**src/rtl/uart_xyz_frame_ctrl_pkg.sv**
```systemverilog
// Shared constants/types for the x/y/z frame sequencer.
// State encodings, error codes, SOF default, hex ranges; UART_FRAME_CHKSUM_EN adds ST_CHK.
package uart_xyz_frame_ctrl_pkg;

  localparam logic [7:0] SOF_DEF     = 8'h24;
  localparam int         DIGITS_DEF  = 24;
  localparam int         TIMEOUT_DEF = 20000;
  localparam int         TO_W_DEF    = 15;

  localparam logic [1:0] ERR_RX  = 2'd0;
  localparam logic [1:0] ERR_ILL = 2'd1;
  localparam logic [1:0] ERR_TO  = 2'd2;
  localparam logic [1:0] ERR_CHK = 2'd3;

  localparam logic [7:0] CH_0  = 8'h30;
  localparam logic [7:0] CH_9  = 8'h39;
  localparam logic [7:0] CH_UA = 8'h41;
  localparam logic [7:0] CH_UF = 8'h46;
  localparam logic [7:0] CH_LA = 8'h61;
  localparam logic [7:0] CH_LF = 8'h66;

  typedef enum logic [2:0] {
    ST_IDLE      = 3'd0,
    ST_COLLECT   = 3'd1,
    ST_WAIT_CONV = 3'd2,
`ifdef UART_FRAME_CHKSUM_EN
    ST_CHK       = 3'd3,
`endif
    ST_ABORT     = 3'd4
  } state_t;

endpackage

```
**src/rtl/uart_xyz_frame_ctrl_if.sv**
```systemverilog
// Handshake bundle between uart_rx, frame sequencer and x/y/z converter.
// slave: sequencer side (rx_* and conv_valid in); master: surrounding logic.
interface uart_xyz_frame_ctrl_if;
  import uart_xyz_frame_ctrl_pkg::*;

  logic [7:0] rx_data;
  logic       rx_valid;
  logic       rx_dataerror;
  logic       rx_frameerror;
  logic       conv_valid;
  logic [7:0] conv_asc;
  logic       conv_start;
  logic       conv_clr;
  logic       frame_valid;
  logic       frame_err;
  logic [1:0] err_code;
  logic       busy;

  modport slave (
    input  rx_data, rx_valid,
    input  rx_dataerror, rx_frameerror,
    input  conv_valid,
    output conv_asc, conv_start, conv_clr,
    output frame_valid, frame_err,
    output err_code, busy
  );

  modport master (
    output rx_data, rx_valid,
    output rx_dataerror, rx_frameerror,
    output conv_valid,
    input  conv_asc, conv_start, conv_clr,
    input  frame_valid, frame_err,
    input  err_code, busy
  );

endinterface

```
**src/rtl/uart_xyz_frame_ctrl_hex_char_check.sv**
```systemverilog
// Combinational hex-ASCII classifier: ch in, is_hex + nibble value out.
// Ports: ch[7:0] in; is_hex, nib[3:0] out (nib 0 when not hex).
module uart_hex_char_check
  import uart_xyz_frame_ctrl_pkg::*;
(
  input  logic [7:0] ch,
  output logic       is_hex,
  output logic [3:0] nib
);

  logic dig;
  logic up;
  logic lo;

  always_comb begin
    dig    = (ch >= CH_0) && (ch <= CH_9);
    up     = (ch >= CH_UA) && (ch <= CH_UF);
    lo     = (ch >= CH_LA) && (ch <= CH_LF);
    is_hex = dig | up | lo;
    nib    = 4'h0;
    // 'A'/'a' low nibble is 1, so +9 gives 10..15
    unique case (1'b1)
      dig:     nib = ch[3:0];
      up, lo:  nib = ch[3:0] + 4'd9;
      default: nib = 4'h0;
    endcase
  end

endmodule

```
**src/rtl/uart_xyz_frame_ctrl.sv**
```systemverilog
// Frame sequencer: SOF sync, forwards DIGITS hex chars to converter, reports good frame/error.
// Ports: clk, rst_n (async low), bus (slave). Macro UART_FRAME_CHKSUM_EN adds XOR checksum check.
module uart_xyz_frame_ctrl
  import uart_xyz_frame_ctrl_pkg::*;
#(
  parameter logic [7:0] SOF_CHAR    = SOF_DEF,
  parameter int         DIGITS      = DIGITS_DEF,
  parameter int         TIMEOUT_CYC = TIMEOUT_DEF,
  parameter int         TO_W        = TO_W_DEF
) (
  input  logic clk,
  input  logic rst_n,
  uart_xyz_frame_ctrl_if.slave bus
);

  localparam logic [4:0]      LAST   = 5'(DIGITS - 1);
  localparam logic [TO_W-1:0] TO_MAX = TO_W'(TIMEOUT_CYC);

  state_t          state;
  logic [4:0]      count;
  logic [TO_W-1:0] timer;

  logic       is_hex;
  logic [3:0] nib;
  logic       rx_bad;
  logic       rx_ok;
  logic       rx_sof;
  logic       rx_hex;
  logic       rx_ill;
  logic       to_hit;
  logic       in_scan;
  logic       abt;
  logic [1:0] abt_code;

`ifdef UART_FRAME_CHKSUM_EN
  logic [3:0] hi;
  logic [7:0] acc;
  logic       chk_bad;
`else
  // nibble value only feeds the checksum path
  logic unused_nib;
  assign unused_nib = ^nib;
`endif

  uart_hex_char_check u_hex (
    .ch     (bus.rx_data),
    .is_hex (is_hex),
    .nib    (nib)
  );

  assign rx_bad = bus.rx_valid
                & (bus.rx_dataerror | bus.rx_frameerror);
  assign rx_ok  = bus.rx_valid & ~rx_bad;
  assign rx_sof = rx_ok & (bus.rx_data == SOF_CHAR);
  assign rx_hex = rx_ok & is_hex & ~rx_sof;
  assign rx_ill = rx_ok & ~is_hex & ~rx_sof;
  // an arriving byte beats a simultaneous expiry
  assign to_hit = (timer == TO_MAX) & ~bus.rx_valid;

`ifdef UART_FRAME_CHKSUM_EN
  assign in_scan = (state == ST_COLLECT)
                 | (state == ST_CHK);
  assign chk_bad = (state == ST_CHK) & rx_hex & count[0]
                 & ({hi, nib} != acc);
`else
  assign in_scan = (state == ST_COLLECT);
`endif

  always_comb begin
    abt      = 1'b0;
    abt_code = ERR_RX;
    if (in_scan) begin
      unique case (1'b1)
        rx_bad: begin
          abt      = 1'b1;
          abt_code = ERR_RX;
        end
        rx_ill: begin
          abt      = 1'b1;
          abt_code = ERR_ILL;
        end
        to_hit: begin
          abt      = 1'b1;
          abt_code = ERR_TO;
        end
`ifdef UART_FRAME_CHKSUM_EN
        chk_bad: begin
          abt      = 1'b1;
          abt_code = ERR_CHK;
        end
`endif
        default: ;
      endcase
    end else if (state == ST_WAIT_CONV) begin
      if ((timer == TO_MAX) && !bus.conv_valid) begin
        abt      = 1'b1;
        abt_code = ERR_TO;
      end
    end
  end

  always_ff @(posedge clk or negedge rst_n) begin
    if (!rst_n) begin
      state           <= ST_IDLE;
      count           <= '0;
      timer           <= '0;
      bus.conv_asc    <= '0;
      bus.conv_start  <= 1'b0;
      bus.conv_clr    <= 1'b0;
      bus.frame_valid <= 1'b0;
      bus.frame_err   <= 1'b0;
      bus.err_code    <= ERR_RX;
      bus.busy        <= 1'b0;
`ifdef UART_FRAME_CHKSUM_EN
      hi              <= '0;
      acc             <= '0;
`endif
    end else begin
      bus.conv_start  <= 1'b0;
      bus.conv_clr    <= 1'b0;
      bus.frame_valid <= 1'b0;
      bus.frame_err   <= 1'b0;
      if (timer != '1)
        timer <= timer + TO_W'(1);
      if (abt) begin
        // pulses line up with the one-cycle ABORT state
        state         <= ST_ABORT;
        bus.frame_err <= 1'b1;
        bus.conv_clr  <= 1'b1;
        bus.err_code  <= abt_code;
        count         <= '0;
      end else begin
        unique case (state)
          ST_IDLE: begin
            timer <= '0;
            if (rx_sof) begin
              bus.conv_clr <= 1'b1;
              bus.busy     <= 1'b1;
              count        <= '0;
              state        <= ST_COLLECT;
`ifdef UART_FRAME_CHKSUM_EN
              acc          <= '0;
`endif
            end
          end
          ST_COLLECT: begin
            if (rx_sof) begin
              bus.conv_clr <= 1'b1;
              count        <= '0;
              timer        <= '0;
`ifdef UART_FRAME_CHKSUM_EN
              acc          <= '0;
`endif
            end else if (rx_hex) begin
              bus.conv_asc   <= bus.rx_data;
              bus.conv_start <= 1'b1;
              count          <= count + 5'd1;
              timer          <= '0;
`ifdef UART_FRAME_CHKSUM_EN
              if (!count[0])
                hi  <= nib;
              else
                acc <= acc ^ {hi, nib};
              if (count == LAST)
                state <= ST_CHK;
`else
              if (count == LAST)
                state <= ST_WAIT_CONV;
`endif
            end
          end
`ifdef UART_FRAME_CHKSUM_EN
          ST_CHK: begin
            if (rx_sof) begin
              bus.conv_clr <= 1'b1;
              count        <= '0;
              timer        <= '0;
              acc          <= '0;
              state        <= ST_COLLECT;
            end else if (rx_hex) begin
              timer <= '0;
              // count parity continues: even = hi char, odd = lo char
              if (!count[0]) begin
                hi    <= nib;
                count <= count + 5'd1;
              end else begin
                state <= ST_WAIT_CONV;
              end
            end
          end
`endif
          ST_WAIT_CONV: begin
            if (bus.conv_valid) begin
              bus.frame_valid <= 1'b1;
              bus.busy        <= 1'b0;
              count           <= '0;
              state           <= ST_IDLE;
            end
          end
          ST_ABORT: begin
            bus.busy <= 1'b0;
            timer    <= '0;
            state    <= ST_IDLE;
          end
          default: begin
            bus.busy <= 1'b0;
            state    <= ST_IDLE;
          end
        endcase
      end
    end
  end

endmodule

```
**src/flat_wrapper.sv**
```systemverilog
// flat-port wrapper written by rule: the top's interface ports become plain ports
module uart_xyz_frame_ctrl_flat import uart_xyz_frame_ctrl_pkg::*;
#(
  parameter logic [7:0] SOF_CHAR    = SOF_DEF,
  parameter int         DIGITS      = DIGITS_DEF,
  parameter int         TIMEOUT_CYC = TIMEOUT_DEF,
  parameter int         TO_W        = TO_W_DEF
)
  (clk, rst_n, bus_rx_data, bus_rx_valid, bus_rx_dataerror, bus_rx_frameerror, bus_conv_valid, bus_conv_asc, bus_conv_start, bus_conv_clr, bus_frame_valid, bus_frame_err, bus_err_code, bus_busy);
  uart_xyz_frame_ctrl_if bus_i ();
  input  logic clk;
  input  logic rst_n;
  input wire logic [$bits(bus_i.rx_data)-1:0] bus_rx_data;
  input wire logic [$bits(bus_i.rx_valid)-1:0] bus_rx_valid;
  input wire logic [$bits(bus_i.rx_dataerror)-1:0] bus_rx_dataerror;
  input wire logic [$bits(bus_i.rx_frameerror)-1:0] bus_rx_frameerror;
  input wire logic [$bits(bus_i.conv_valid)-1:0] bus_conv_valid;
  output wire logic [$bits(bus_i.conv_asc)-1:0] bus_conv_asc;
  output wire logic [$bits(bus_i.conv_start)-1:0] bus_conv_start;
  output wire logic [$bits(bus_i.conv_clr)-1:0] bus_conv_clr;
  output wire logic [$bits(bus_i.frame_valid)-1:0] bus_frame_valid;
  output wire logic [$bits(bus_i.frame_err)-1:0] bus_frame_err;
  output wire logic [$bits(bus_i.err_code)-1:0] bus_err_code;
  output wire logic [$bits(bus_i.busy)-1:0] bus_busy;
  assign bus_i.rx_data = bus_rx_data;
  assign bus_i.rx_valid = bus_rx_valid;
  assign bus_i.rx_dataerror = bus_rx_dataerror;
  assign bus_i.rx_frameerror = bus_rx_frameerror;
  assign bus_i.conv_valid = bus_conv_valid;
  assign bus_conv_asc = bus_i.conv_asc;
  assign bus_conv_start = bus_i.conv_start;
  assign bus_conv_clr = bus_i.conv_clr;
  assign bus_frame_valid = bus_i.frame_valid;
  assign bus_frame_err = bus_i.frame_err;
  assign bus_err_code = bus_i.err_code;
  assign bus_busy = bus_i.busy;
  uart_xyz_frame_ctrl #(.SOF_CHAR(SOF_CHAR), .DIGITS(DIGITS), .TIMEOUT_CYC(TIMEOUT_CYC), .TO_W(TO_W)) u_core (.clk(clk), .rst_n(rst_n), .bus(bus_i));
endmodule
```
**config.mk**
```make
export PLATFORM = asap7
export DESIGN_NAME = uart_xyz_frame_ctrl_flat
export DESIGN_NICKNAME = d
export VERILOG_FILES = /design/src/rtl/uart_xyz_frame_ctrl_pkg.sv /design/src/rtl/uart_xyz_frame_ctrl_if.sv /design/src/rtl/uart_xyz_frame_ctrl_hex_char_check.sv /design/src/rtl/uart_xyz_frame_ctrl.sv /design/src/flat_wrapper.sv
export SDC_FILE = /design/constraint.sdc
export NUM_CORES = 1
export LEC_CHECK = 0
export ABC_AREA = 1
export BUFFER_PORTS_ARGS = -buffer_cell BUFx2_ASAP7_75t_R
export CORE_MARGIN = 2
export CORE_UTILIZATION = 50
export CORNER = WC
export CTS_CLUSTER_SIZE = 30
export DETAILED_ROUTE_END_ITERATION = 16
export PLACE_DENSITY_LB_ADDON = 0.3
export SLEW_MARGIN = 15
export SYNTH_ARGS = -nofsm -noshare
export SYNTH_HDL_FRONTEND = slang
export SYNTH_SLANG_ARGS = --single-unit
```
**constraint.sdc**
```tcl
# times in ps, capacitances in fF
create_clock -name clk -period 900 [get_ports clk]
set_input_delay 180 -clock clk [delete_from_list [all_inputs] [get_ports clk]]
set_output_delay 180 -clock clk [all_outputs]
set_load 1 [all_outputs]
```
==> reports/metrics.sh, run 1 <==
TIMING.CRITICAL_PATH.SLOWEST_CELL_DELAY_PS=103
CRITICALPATHCATEGORY='input pin to flop'
GRT_SETUP_UNREPAIRED='false'
GRT_START_MAX_NET_PINS=30
HPWL_UM=547.1
SYNTH_SEQ_CELLS=38
ROUTED_VIA_COUNT_DIVIDED_BY_CELL_COUNT=5.851
CTS_POST_SETUP_BUFFERS_INSERTED=0
POST_SYNTH.CELL_AREA_AVG_UM2=0.1266
MIN_PATH_TYPE='flop to flop'
ROOT_BUFFER='BUFx2_ASAP7_75t_R'
POWERDENSITY_nW_PER_UM2=3123
CLK_PATH_BUF_DEPTH=2
AREA_DELTA_SYNTH_FINAL_PCT=15.16
MOST_FREQUENTLY_USED_FLOP_MASTER_AFTER_SYNTHESIS='DFFASRHQNx1_ASAP7_75t_R'
TIMING.FINAL.SETUP_VIOLATIONS=0
ROUTED-WL-M4_UM=68
PATH_CELLS='BUFx2 -> AOI21x1 -> INVx1 -> NAND2x1 -> NAND2x1 -> NOR2x1 -> OAI21x1 -> AO21x1 -> OAI21x1 -> AOI21x1'
DRT_FIRST_ITER_VIOLATIONS=93
TRITONCTS.NUM_BUFFERS=5
SYNTH_TOP_AREA_SHARE_PCT=36.71
HOLD_VIOL_FINAL=0
FIN_NETS=392
CRITPATHMAXFANOUT=10
CP.REQUIRED_PS=943
MIN_PERIOD_PS=535.1
CTSRESIZECOUNT=0
TOTAL_LENGTH_OF_ROUTED_WIRES_UM=652
OUTCOME='completed'
SLEW-LIMIT-HEADROOM_PCT=38.80
YOSYSWARNINGCOUNT=1
FINAL_MIN_PERIOD_OVER_CLOCK_PERIOD_PCT=59.46
POWER.STATIC_LEAKAGE_nW=434.8
INITIAL_UTILIZATION_PCT=51.59
ANTENNA_CELLS=0
FRACTION_OF_FINAL_LAYOUT_CELLS_WITH_DRIVE_STRENGTH_GREATER_THAN_1_PCT=21.37
CLOCK-SKEW-FINAL_PS=8.174
MULTI_INPUT_AREA_UM2=21.49
ROUTE.DETAILED.WL_PER_INST_UM=1.472
DPL-INSTANCE-AREA_UM2=44.29
GRT_FIRST_PASS_WIRELENGTH_UM=1112
COMPLEX_GATE_FRACTION_OF_THE_SYNTHESIZED_AREA_PCT=15.90
SYNTH_XOR_AREA_SHARE_PCT=2.453
YOSYSUNIQUECELLTYPES=30
POSTSYNTH.ASYNCRESETSHARE_PCT=100.0
CTS_TREE='done'
SLEW_VIOLATIONS=0
WL_M3_UM=314
SYNTHTOPCELLSBYAREA='DFFASRHQNx1_ASAP7_75t_R 37%, NAND2x1_ASAP7_75t_R 10%, NOR2x1_ASAP7_75t_R 10%'
CLOCK_LATENCY_PS=78
PORT-BUFFER-COUNT=28
FF_LATCH_AREA_UM2=14.41
DIE_AREA_UM2=165.3
ANTENNA_VIOLATING_NETS_POST_ROUTE=0
GPL.FINAL_WEIGHTED_CONGESTION=0.5536
MAX_FREQ_GHz=1.869
SYNTH_SEQUENTIAL_AREA_RATIO_PCT=36.71
CRITICAL-PATH-SLOWEST-CELL='AO21x1_ASAP7_75t_R'
MAX_SLEW.WORST_PIN.SLEW_PS=195.9
DESIGN.CORE.AREA_UM2=76.05
SYN_INST=310
WORST-ENDPOINT-ARRIVAL_PS=579
COMBINATIONAL_FAMILY_WITH_THE_MOST_AREA_AFTER_SYNTHESIS='simple AND/OR/NAND/NOR gates'
CAP_VIOL_MAX_COUNT=0
DRT_DRC_VIOLATIONS_LEFT=0
VDD.IR_DROP.WORST_V=0.001112
FIRST_PASS_ITERS=3
LAYOUT.FILLER_CELLS=452
GROUTE.USAGE.OVERALL_PCT=5.033
POST_SYNTH_FA_HA_MAJ_AREA_FRACTION_PCT=0
DIE_X_UM=12.86
FINALINSTANCEAREA_UM2=45.18
GRT_PASS1_VIAS=2408
CTS-HTREE-LEVELS=2
SYNTH_LARGEST_AREA_CELL='DFFASRHQNx1_ASAP7_75t_R'
DIE_Y_UM=12.86
HOLD_BUFS_INSERTED_AFTER_CTS=0
CRIT_END_CATEGORY='flop'
FP-ROW-COUNT=32
NUM_PORTS=29
TNS_PS=0
WIRELENGTH_M2_UM=251
ROUTE.VIAS.TOTAL=2592
GRT_OVERFLOW=0
STARTPOINT_TYPE='input pin'
POST_SYNTH_AND_OR_NAND_NOR_AREA_FRACTION_PCT=36.42
CLKSINKCOUNT=38
SYNTH_AREA_UM2=39.24
WORST_SETUP_HOLD_PATH_CLK_SLEW_PS=50
layout make-up:
class | count | area share, %
tap | 64 | 4.130
timing repair buffer | 29 | 4.679
sequential | 38 | 31.88
clock buffer | 8 | 1.968
inverter | 61 | 6.099
tie | 38 | 3.679
multi-input combinational | 205 | 47.56
per-stage QoR:
stage                     std cells  hold WS [ps]  utilization [%]  total power [mW]  worst slack (ps)
final                           443         84.32            59.41            0.1411             364.9
after global routing            443         86.62            59.41            0.1478             348.3
after CTS                       443         85.56            59.41            0.1425             368.0
after detailed placement        435         86.80            58.24            0.1173             280.5
after global placement          435         86.17            58.24            0.1166             286.9
after floorplan                 347         81.92                -            0.1044             354.7
cell families (layout without fill, tap and decap cells):
kind of cell           after synthesis  after routing
flip-flops                          38             38
buffers and inverters               66             98
AND/OR/NAND/NOR                    144            144
other                                1             38
XOR/XNOR                             6              6
AO/OA/AOI/OAI                       55             55
flip-flops by register name (all words and copies together), names as in the netlist:
signal	cells
u_core.bus.err_code	2
u_core.state	3
u_core.bus.busy	1
u_core.bus.conv_clr	1
u_core.bus.frame_err	1
u_core.bus.frame_valid	1
u_core.bus.conv_asc	8
u_core.timer	15
u_core.bus.conv_start	1
u_core.count	5
power by group:
group | internal, mW | leakage [nW] | switching [mW] | total, mW
Sequential | 0.0376 | 73.6 | 0.00573 | 0.0434
Combinational | 0.0257 | 347 | 0.0462 | 0.0722
Clock | 0.0132 | 14.6 | 0.0123 | 0.0255
Total | 0.0764 | 435 | 0.0642 | 0.141
placed cells by master (no fill, tap or decap), types with 2 or more instances in the layout:
cell type,instances
INVx1_ASAP7_75t_R,55
NAND2x1_ASAP7_75t_R,47
NOR2x1_ASAP7_75t_R,45
DFFASRHQNx1_ASAP7_75t_R,38
TIEHIx1_ASAP7_75t_R,38
BUFx2_ASAP7_75t_R,34
OAI21x1_ASAP7_75t_R,26
AND2x2_ASAP7_75t_R,16
AND3x1_ASAP7_75t_R,12
AOI21x1_ASAP7_75t_R,10
AO21x1_ASAP7_75t_R,9
INVx2_ASAP7_75t_R,6
NAND3x1_ASAP7_75t_R,6
OA21x2_ASAP7_75t_R,6
NOR3x1_ASAP7_75t_R,5
XOR2x2_ASAP7_75t_R,5
NAND2x2_ASAP7_75t_R,3
NOR2x2_ASAP7_75t_R,3
BUFx8_ASAP7_75t_R,3
AND4x1_ASAP7_75t_R,2
AOI211x1_ASAP7_75t_R,2
critical path, delay by kind of cell:
family	cells	cell delay [ps]
compound gates	5	272
simple gates	3	58
buf+inv	2	64
cell usage after synthesis, types with 2 or more instances:
cell	n
AND4x1_ASAP7_75t_R	2
BUFx3_ASAP7_75t_R	2
NAND3x1_ASAP7_75t_R	6
BUFx6f_ASAP7_75t_R	2
NAND2x2_ASAP7_75t_R	3
AOI21x1_ASAP7_75t_R	10
NOR2x2_ASAP7_75t_R	3
AOI211x1_ASAP7_75t_R	2
INVx2_ASAP7_75t_R	6
INVx1_ASAP7_75t_R	55
XOR2x2_ASAP7_75t_R	5
NOR2x1_ASAP7_75t_R	45
AO21x1_ASAP7_75t_R	9
AND2x2_ASAP7_75t_R	16
DFFASRHQNx1_ASAP7_75t_R	38
OAI21x1_ASAP7_75t_R	26
OA21x2_ASAP7_75t_R	6
AND3x1_ASAP7_75t_R	12
NAND2x1_ASAP7_75t_R	47
NOR3x1_ASAP7_75t_R	5
worst paths after layout:
kind / start / to / slack (ps) / depth (start not counted)
worst max-delay path: bus_rx_data[4] / u_core.timer[7] / 365 / 10
worst min-delay path: u_core.timer[14] / u_core.timer[14] / 84 / 1
worst max register to register: u_core.timer[7] / u_core.bus.conv_asc[2] / 383 / 10
worst min register to register: u_core.timer[14] / u_core.timer[14] / 84 / 1
max in group asynchronous: rst_n / u_core.bus.err_code[0] / 657 / 2
min in group asynchronous: rst_n / u_core.timer[6] / 91 / 1
layer usage:
layer	global-route usage, %	part of all wire (%)	vias to the layer above
M3	9.823	48	115
M6	0	0	0
M5	1.453	2.9	0
M2	11.36	38	1408
M7	0	0	-
M1	-	-	1050
M4	1.899	10	19
(Power assumes the default switching activity.)
==> run 2: changes to the inputs <==
==> constraint.sdc (replaced) <==
# times in ps, capacitances in fF
create_clock -name clk -period 510 [get_ports clk]
set_input_delay 102 -clock clk [delete_from_list [all_inputs] [get_ports clk]]
set_output_delay 102 -clock clk [all_outputs]
set_load 1 [all_outputs]
==> run 2 against run 1 <==
Against the previous run:
- via count up 1.2%
- total power up 81%
- largest power group unchanged
- die area unchanged
- hold slack got worse by 74 ps
- critical path type is now flop to flop
- sequential cell count stayed put
- clock skew is 0.71 ps higher
- register-to-register slack got worse by 360 ps
==> reports/metrics.sh, run 2 (synthesized netlist as in run 1, its figures left out) <==
WORST-ENDPOINT-ARRIVAL_PS=536  # -43 ps
POWER.STATIC_LEAKAGE_nW=461.4  # +6.1%
GRT_FIRST_PASS_WIRELENGTH_UM=1145  # +3.0%
MAX_FREQ_GHz=2.067
CLOCK-SKEW-FINAL_PS=8.884  # +0.7096 ps
GRT_OVERFLOW=0  # unchanged
GRT_PASS1_VIAS=2473  # +2.7%
LARGEST_REGISTER='u_core.timer'
CRITICAL-PATH-TOP-DELAY-FAMILY='simple AND/OR/NAND/NOR gates'
POWER.TOTAL_mW=0.2551  # +81%
CLKSINKCOUNT=38  # unchanged
DIE_AREA_UM2=165.3  # unchanged
CRITICAL_PATH_DEPTH=9  # -1
ANTENNA_CELLS=0  # unchanged
FIRST_PASS_ITERS=4  # +1
TRITONCTS.NUM_BUFFERS=5  # unchanged
TIMING.CRITICAL_PATH.MODE_CELL='OAI21x1_ASAP7_75t_R'
LARGEST_REGISTER_FFS=15  # unchanged
PLACE_INST=447  # +2.8%
FINAL_MIN_PERIOD_OVER_CLOCK_PERIOD_PCT=94.86
WL_M3_UM=331  # +5.4%
CAP_VIOL_MAX_COUNT=0  # unchanged
TIMING.FINAL.SETUP_VIOLATIONS=0  # unchanged
DIE_X_UM=12.86  # unchanged
DRT_DRC_VIOLATIONS_LEFT=0  # unchanged
CTS_TREE='done'
CTS-HTREE-LEVELS=2  # unchanged
PORT-BUFFER-COUNT=28  # unchanged
ANTENNA_VIOLATING_NETS_POST_ROUTE=0  # unchanged
CRIT_END_CATEGORY='flop'
SLEW-LIMIT-HEADROOM_PCT=61.79  # +23 points
MIN_PATH_TYPE='input pin to asynchronous set/reset pin'
INITIAL_UTILIZATION_PCT=51.59  # unchanged
BIGGESTREGSBYFLOPS='u_core.timer x15, u_core.bus.conv_asc x8, u_core.count x5'
FINAL_CELL_COUNT_NO_FILL=457  # +3.2%
STARTPOINT_TYPE='flop'
DESIGN.CORE.AREA_UM2=76.05  # unchanged
DRT_FIRST_ITER_VIOLATIONS=58  # -38%
CLOCK_LATENCY_PS=79  # about the same
CRITPATHMAXFANOUT=7  # -3
ROUTED-WL-M4_UM=50  # -26%
OUTCOME='completed'
FRACTION_OF_FINAL_LAYOUT_CELLS_WITH_DRIVE_STRENGTH_GREATER_THAN_1_PCT=24.17  # +2.8 points
DIE_Y_UM=12.86  # unchanged
R2R-END='u_core.bus.conv_asc[0]'
AREA_DELTA_SYNTH_FINAL_PCT=18.36
CRIT-REG2REG-LAUNCH='u_core.state[0]'
FINAL_COMMON_CELL='INVx1_ASAP7_75t_R'
GPL.FINAL_WEIGHTED_CONGESTION=0.5672  # +2.5%
WORST_SETUP_HOLD_PATH_CLK_SLEW_PS=54  # +4 ps
HOLD_VIOL_FINAL=0  # unchanged
PATH_BUF_INV=3  # +1
VDD.IR_DROP.WORST_V=0.002104  # +89%
ROUTE.DETAILED.WL_PER_INST_UM=1.440  # -2.2%
ROUTED_VIA_COUNT_DIVIDED_BY_CELL_COUNT=5.742  # -1.9%
FIN_NETS=406  # +3.6%
CRITICALPATHCATEGORY='flop to flop'
CTSRESIZECOUNT=0  # unchanged
CRITICAL-PATH-SLOWEST-CELL='DFFASRHQNx1_ASAP7_75t_R'
MAX_SLEW.WORST_PIN.SLEW_PS=122.3  # -73.60 ps
GROUTE.USAGE.OVERALL_PCT=5.209  # +0.18 points
TIMING.CRITICAL_PATH.SLOWEST_CELL_DELAY_PS=118  # +15 ps
MIN_PERIOD_PS=483.8
WIRELENGTH_M2_UM=256  # +2.0%
CLK_PATH_BUF_DEPTH=2  # unchanged
TNS_PS=0  # unchanged
CTS_POST_SETUP_BUFFERS_INSERTED=0  # unchanged
TOTAL_LENGTH_OF_ROUTED_WIRES_UM=658  # +0.92%
SLEW_VIOLATIONS=0  # unchanged
MOST-COMMON-LAYOUT-CELLS='55 x INVx1_ASAP7_75t_R, 47 x NAND2x1_ASAP7_75t_R, 46 x BUFx2_ASAP7_75t_R, 45 x NOR2x1_ASAP7_75t_R'
NUM_PORTS=29  # unchanged
REG2REGPATHDEPTH=9  # -1
HOLD_BUFS_INSERTED_AFTER_CTS=0  # unchanged
REG2REG_SLACK_PS=26  # -357 ps
GRT_SETUP_UNREPAIRED='false'
STARTPOINT='u_core.state[0]'
HPWL_UM=544.4  # -0.49%
ROUTE.VIAS.TOTAL=2624  # +1.2%
PATH_CELLS='INVx1 -> AND3x1 -> INVx2 -> NOR2x1 -> OAI21x1 -> NAND3x2 -> BUFx2 -> OAI21x1 -> NAND2x1'
GRT_START_MAX_NET_PINS=39  # +30%
CP.REQUIRED_PS=562  # -382 ps
POWERDENSITY_nW_PER_UM2=5493  # +76%
FP-ROW-COUNT=32  # unchanged
ROOT_BUFFER='BUFx2_ASAP7_75t_R'
## run 2: cell count changes in the layout (fill, tap and decap cells not counted)
cell	change
BUFx12_ASAP7_75t_R	+1
BUFx8_ASAP7_75t_R	-2
BUFx10_ASAP7_75t_R	+2
BUFx2_ASAP7_75t_R	+12
BUFx3_ASAP7_75t_R	+1
## run 2: per-stage QoR
stage | utilization [%] | instance area, um2 | hold WS (ps) | setup slack [ps]
5_1_grt | 61.06 | 46.44 | 3.226 | 5.593
4_1_cts | 60.49 | 46.00 | 37.11 | 25.07
6_report | 61.06 | 46.44 | 10.47 | 26.21
3_5_place_dp | 59.41 | 45.18 | 86.43 | 13.40
2_1_floorplan | - | 40.85 | 73.75 | 42.66
3_3_place_gp | 59.41 | 45.18 | 84.10 | 16.79
## run 2: area by class of cell
cell class / instances / area (um2)
timing repair buffer: 43 / 3.441
tie: 38 / 1.662
tap: 64 / 1.866
fill: 444 / 29.61
clock buffer: 8 / 0.8165
inverter: 61 / 2.756
sequential: 38 / 14.41
multi-input combinational: 205 / 21.49
## run 2: worst max-delay path by stage
stage                                   endpoint  slack, ps
after global routing      u_core.bus.conv_asc[0]          6
final                     u_core.bus.conv_asc[0]         26
after global placement           u_core.count[1]         17
after floorplan                  u_core.timer[9]         43
after detailed placement         u_core.count[0]         13
after CTS                 u_core.bus.conv_asc[0]         25
## run 2: worst register-to-register path: cells and delay by family (launching register included)
kind	cells	stage delay, ps
AOI/OAI and AO/OA	2	69
DFF	1	118
buffers and inverters	3	118
and+or+nand+nor	4	152
## run 2: metal layers
layer / GRT usage (%) / part of all wire, %
M2: 11.14 / 39
M3: 10.63 / 50
M4: 1.971 / 7.6
M5: 1.576 / 2.9
M6: 0 / 0
M7: 0 / 0
## run 2: power breakdown
group	switching (mW)	internal (mW)
combinational	0.0852	0.0510
sequential	0.00925	0.0663
clock	0.0220	0.0209
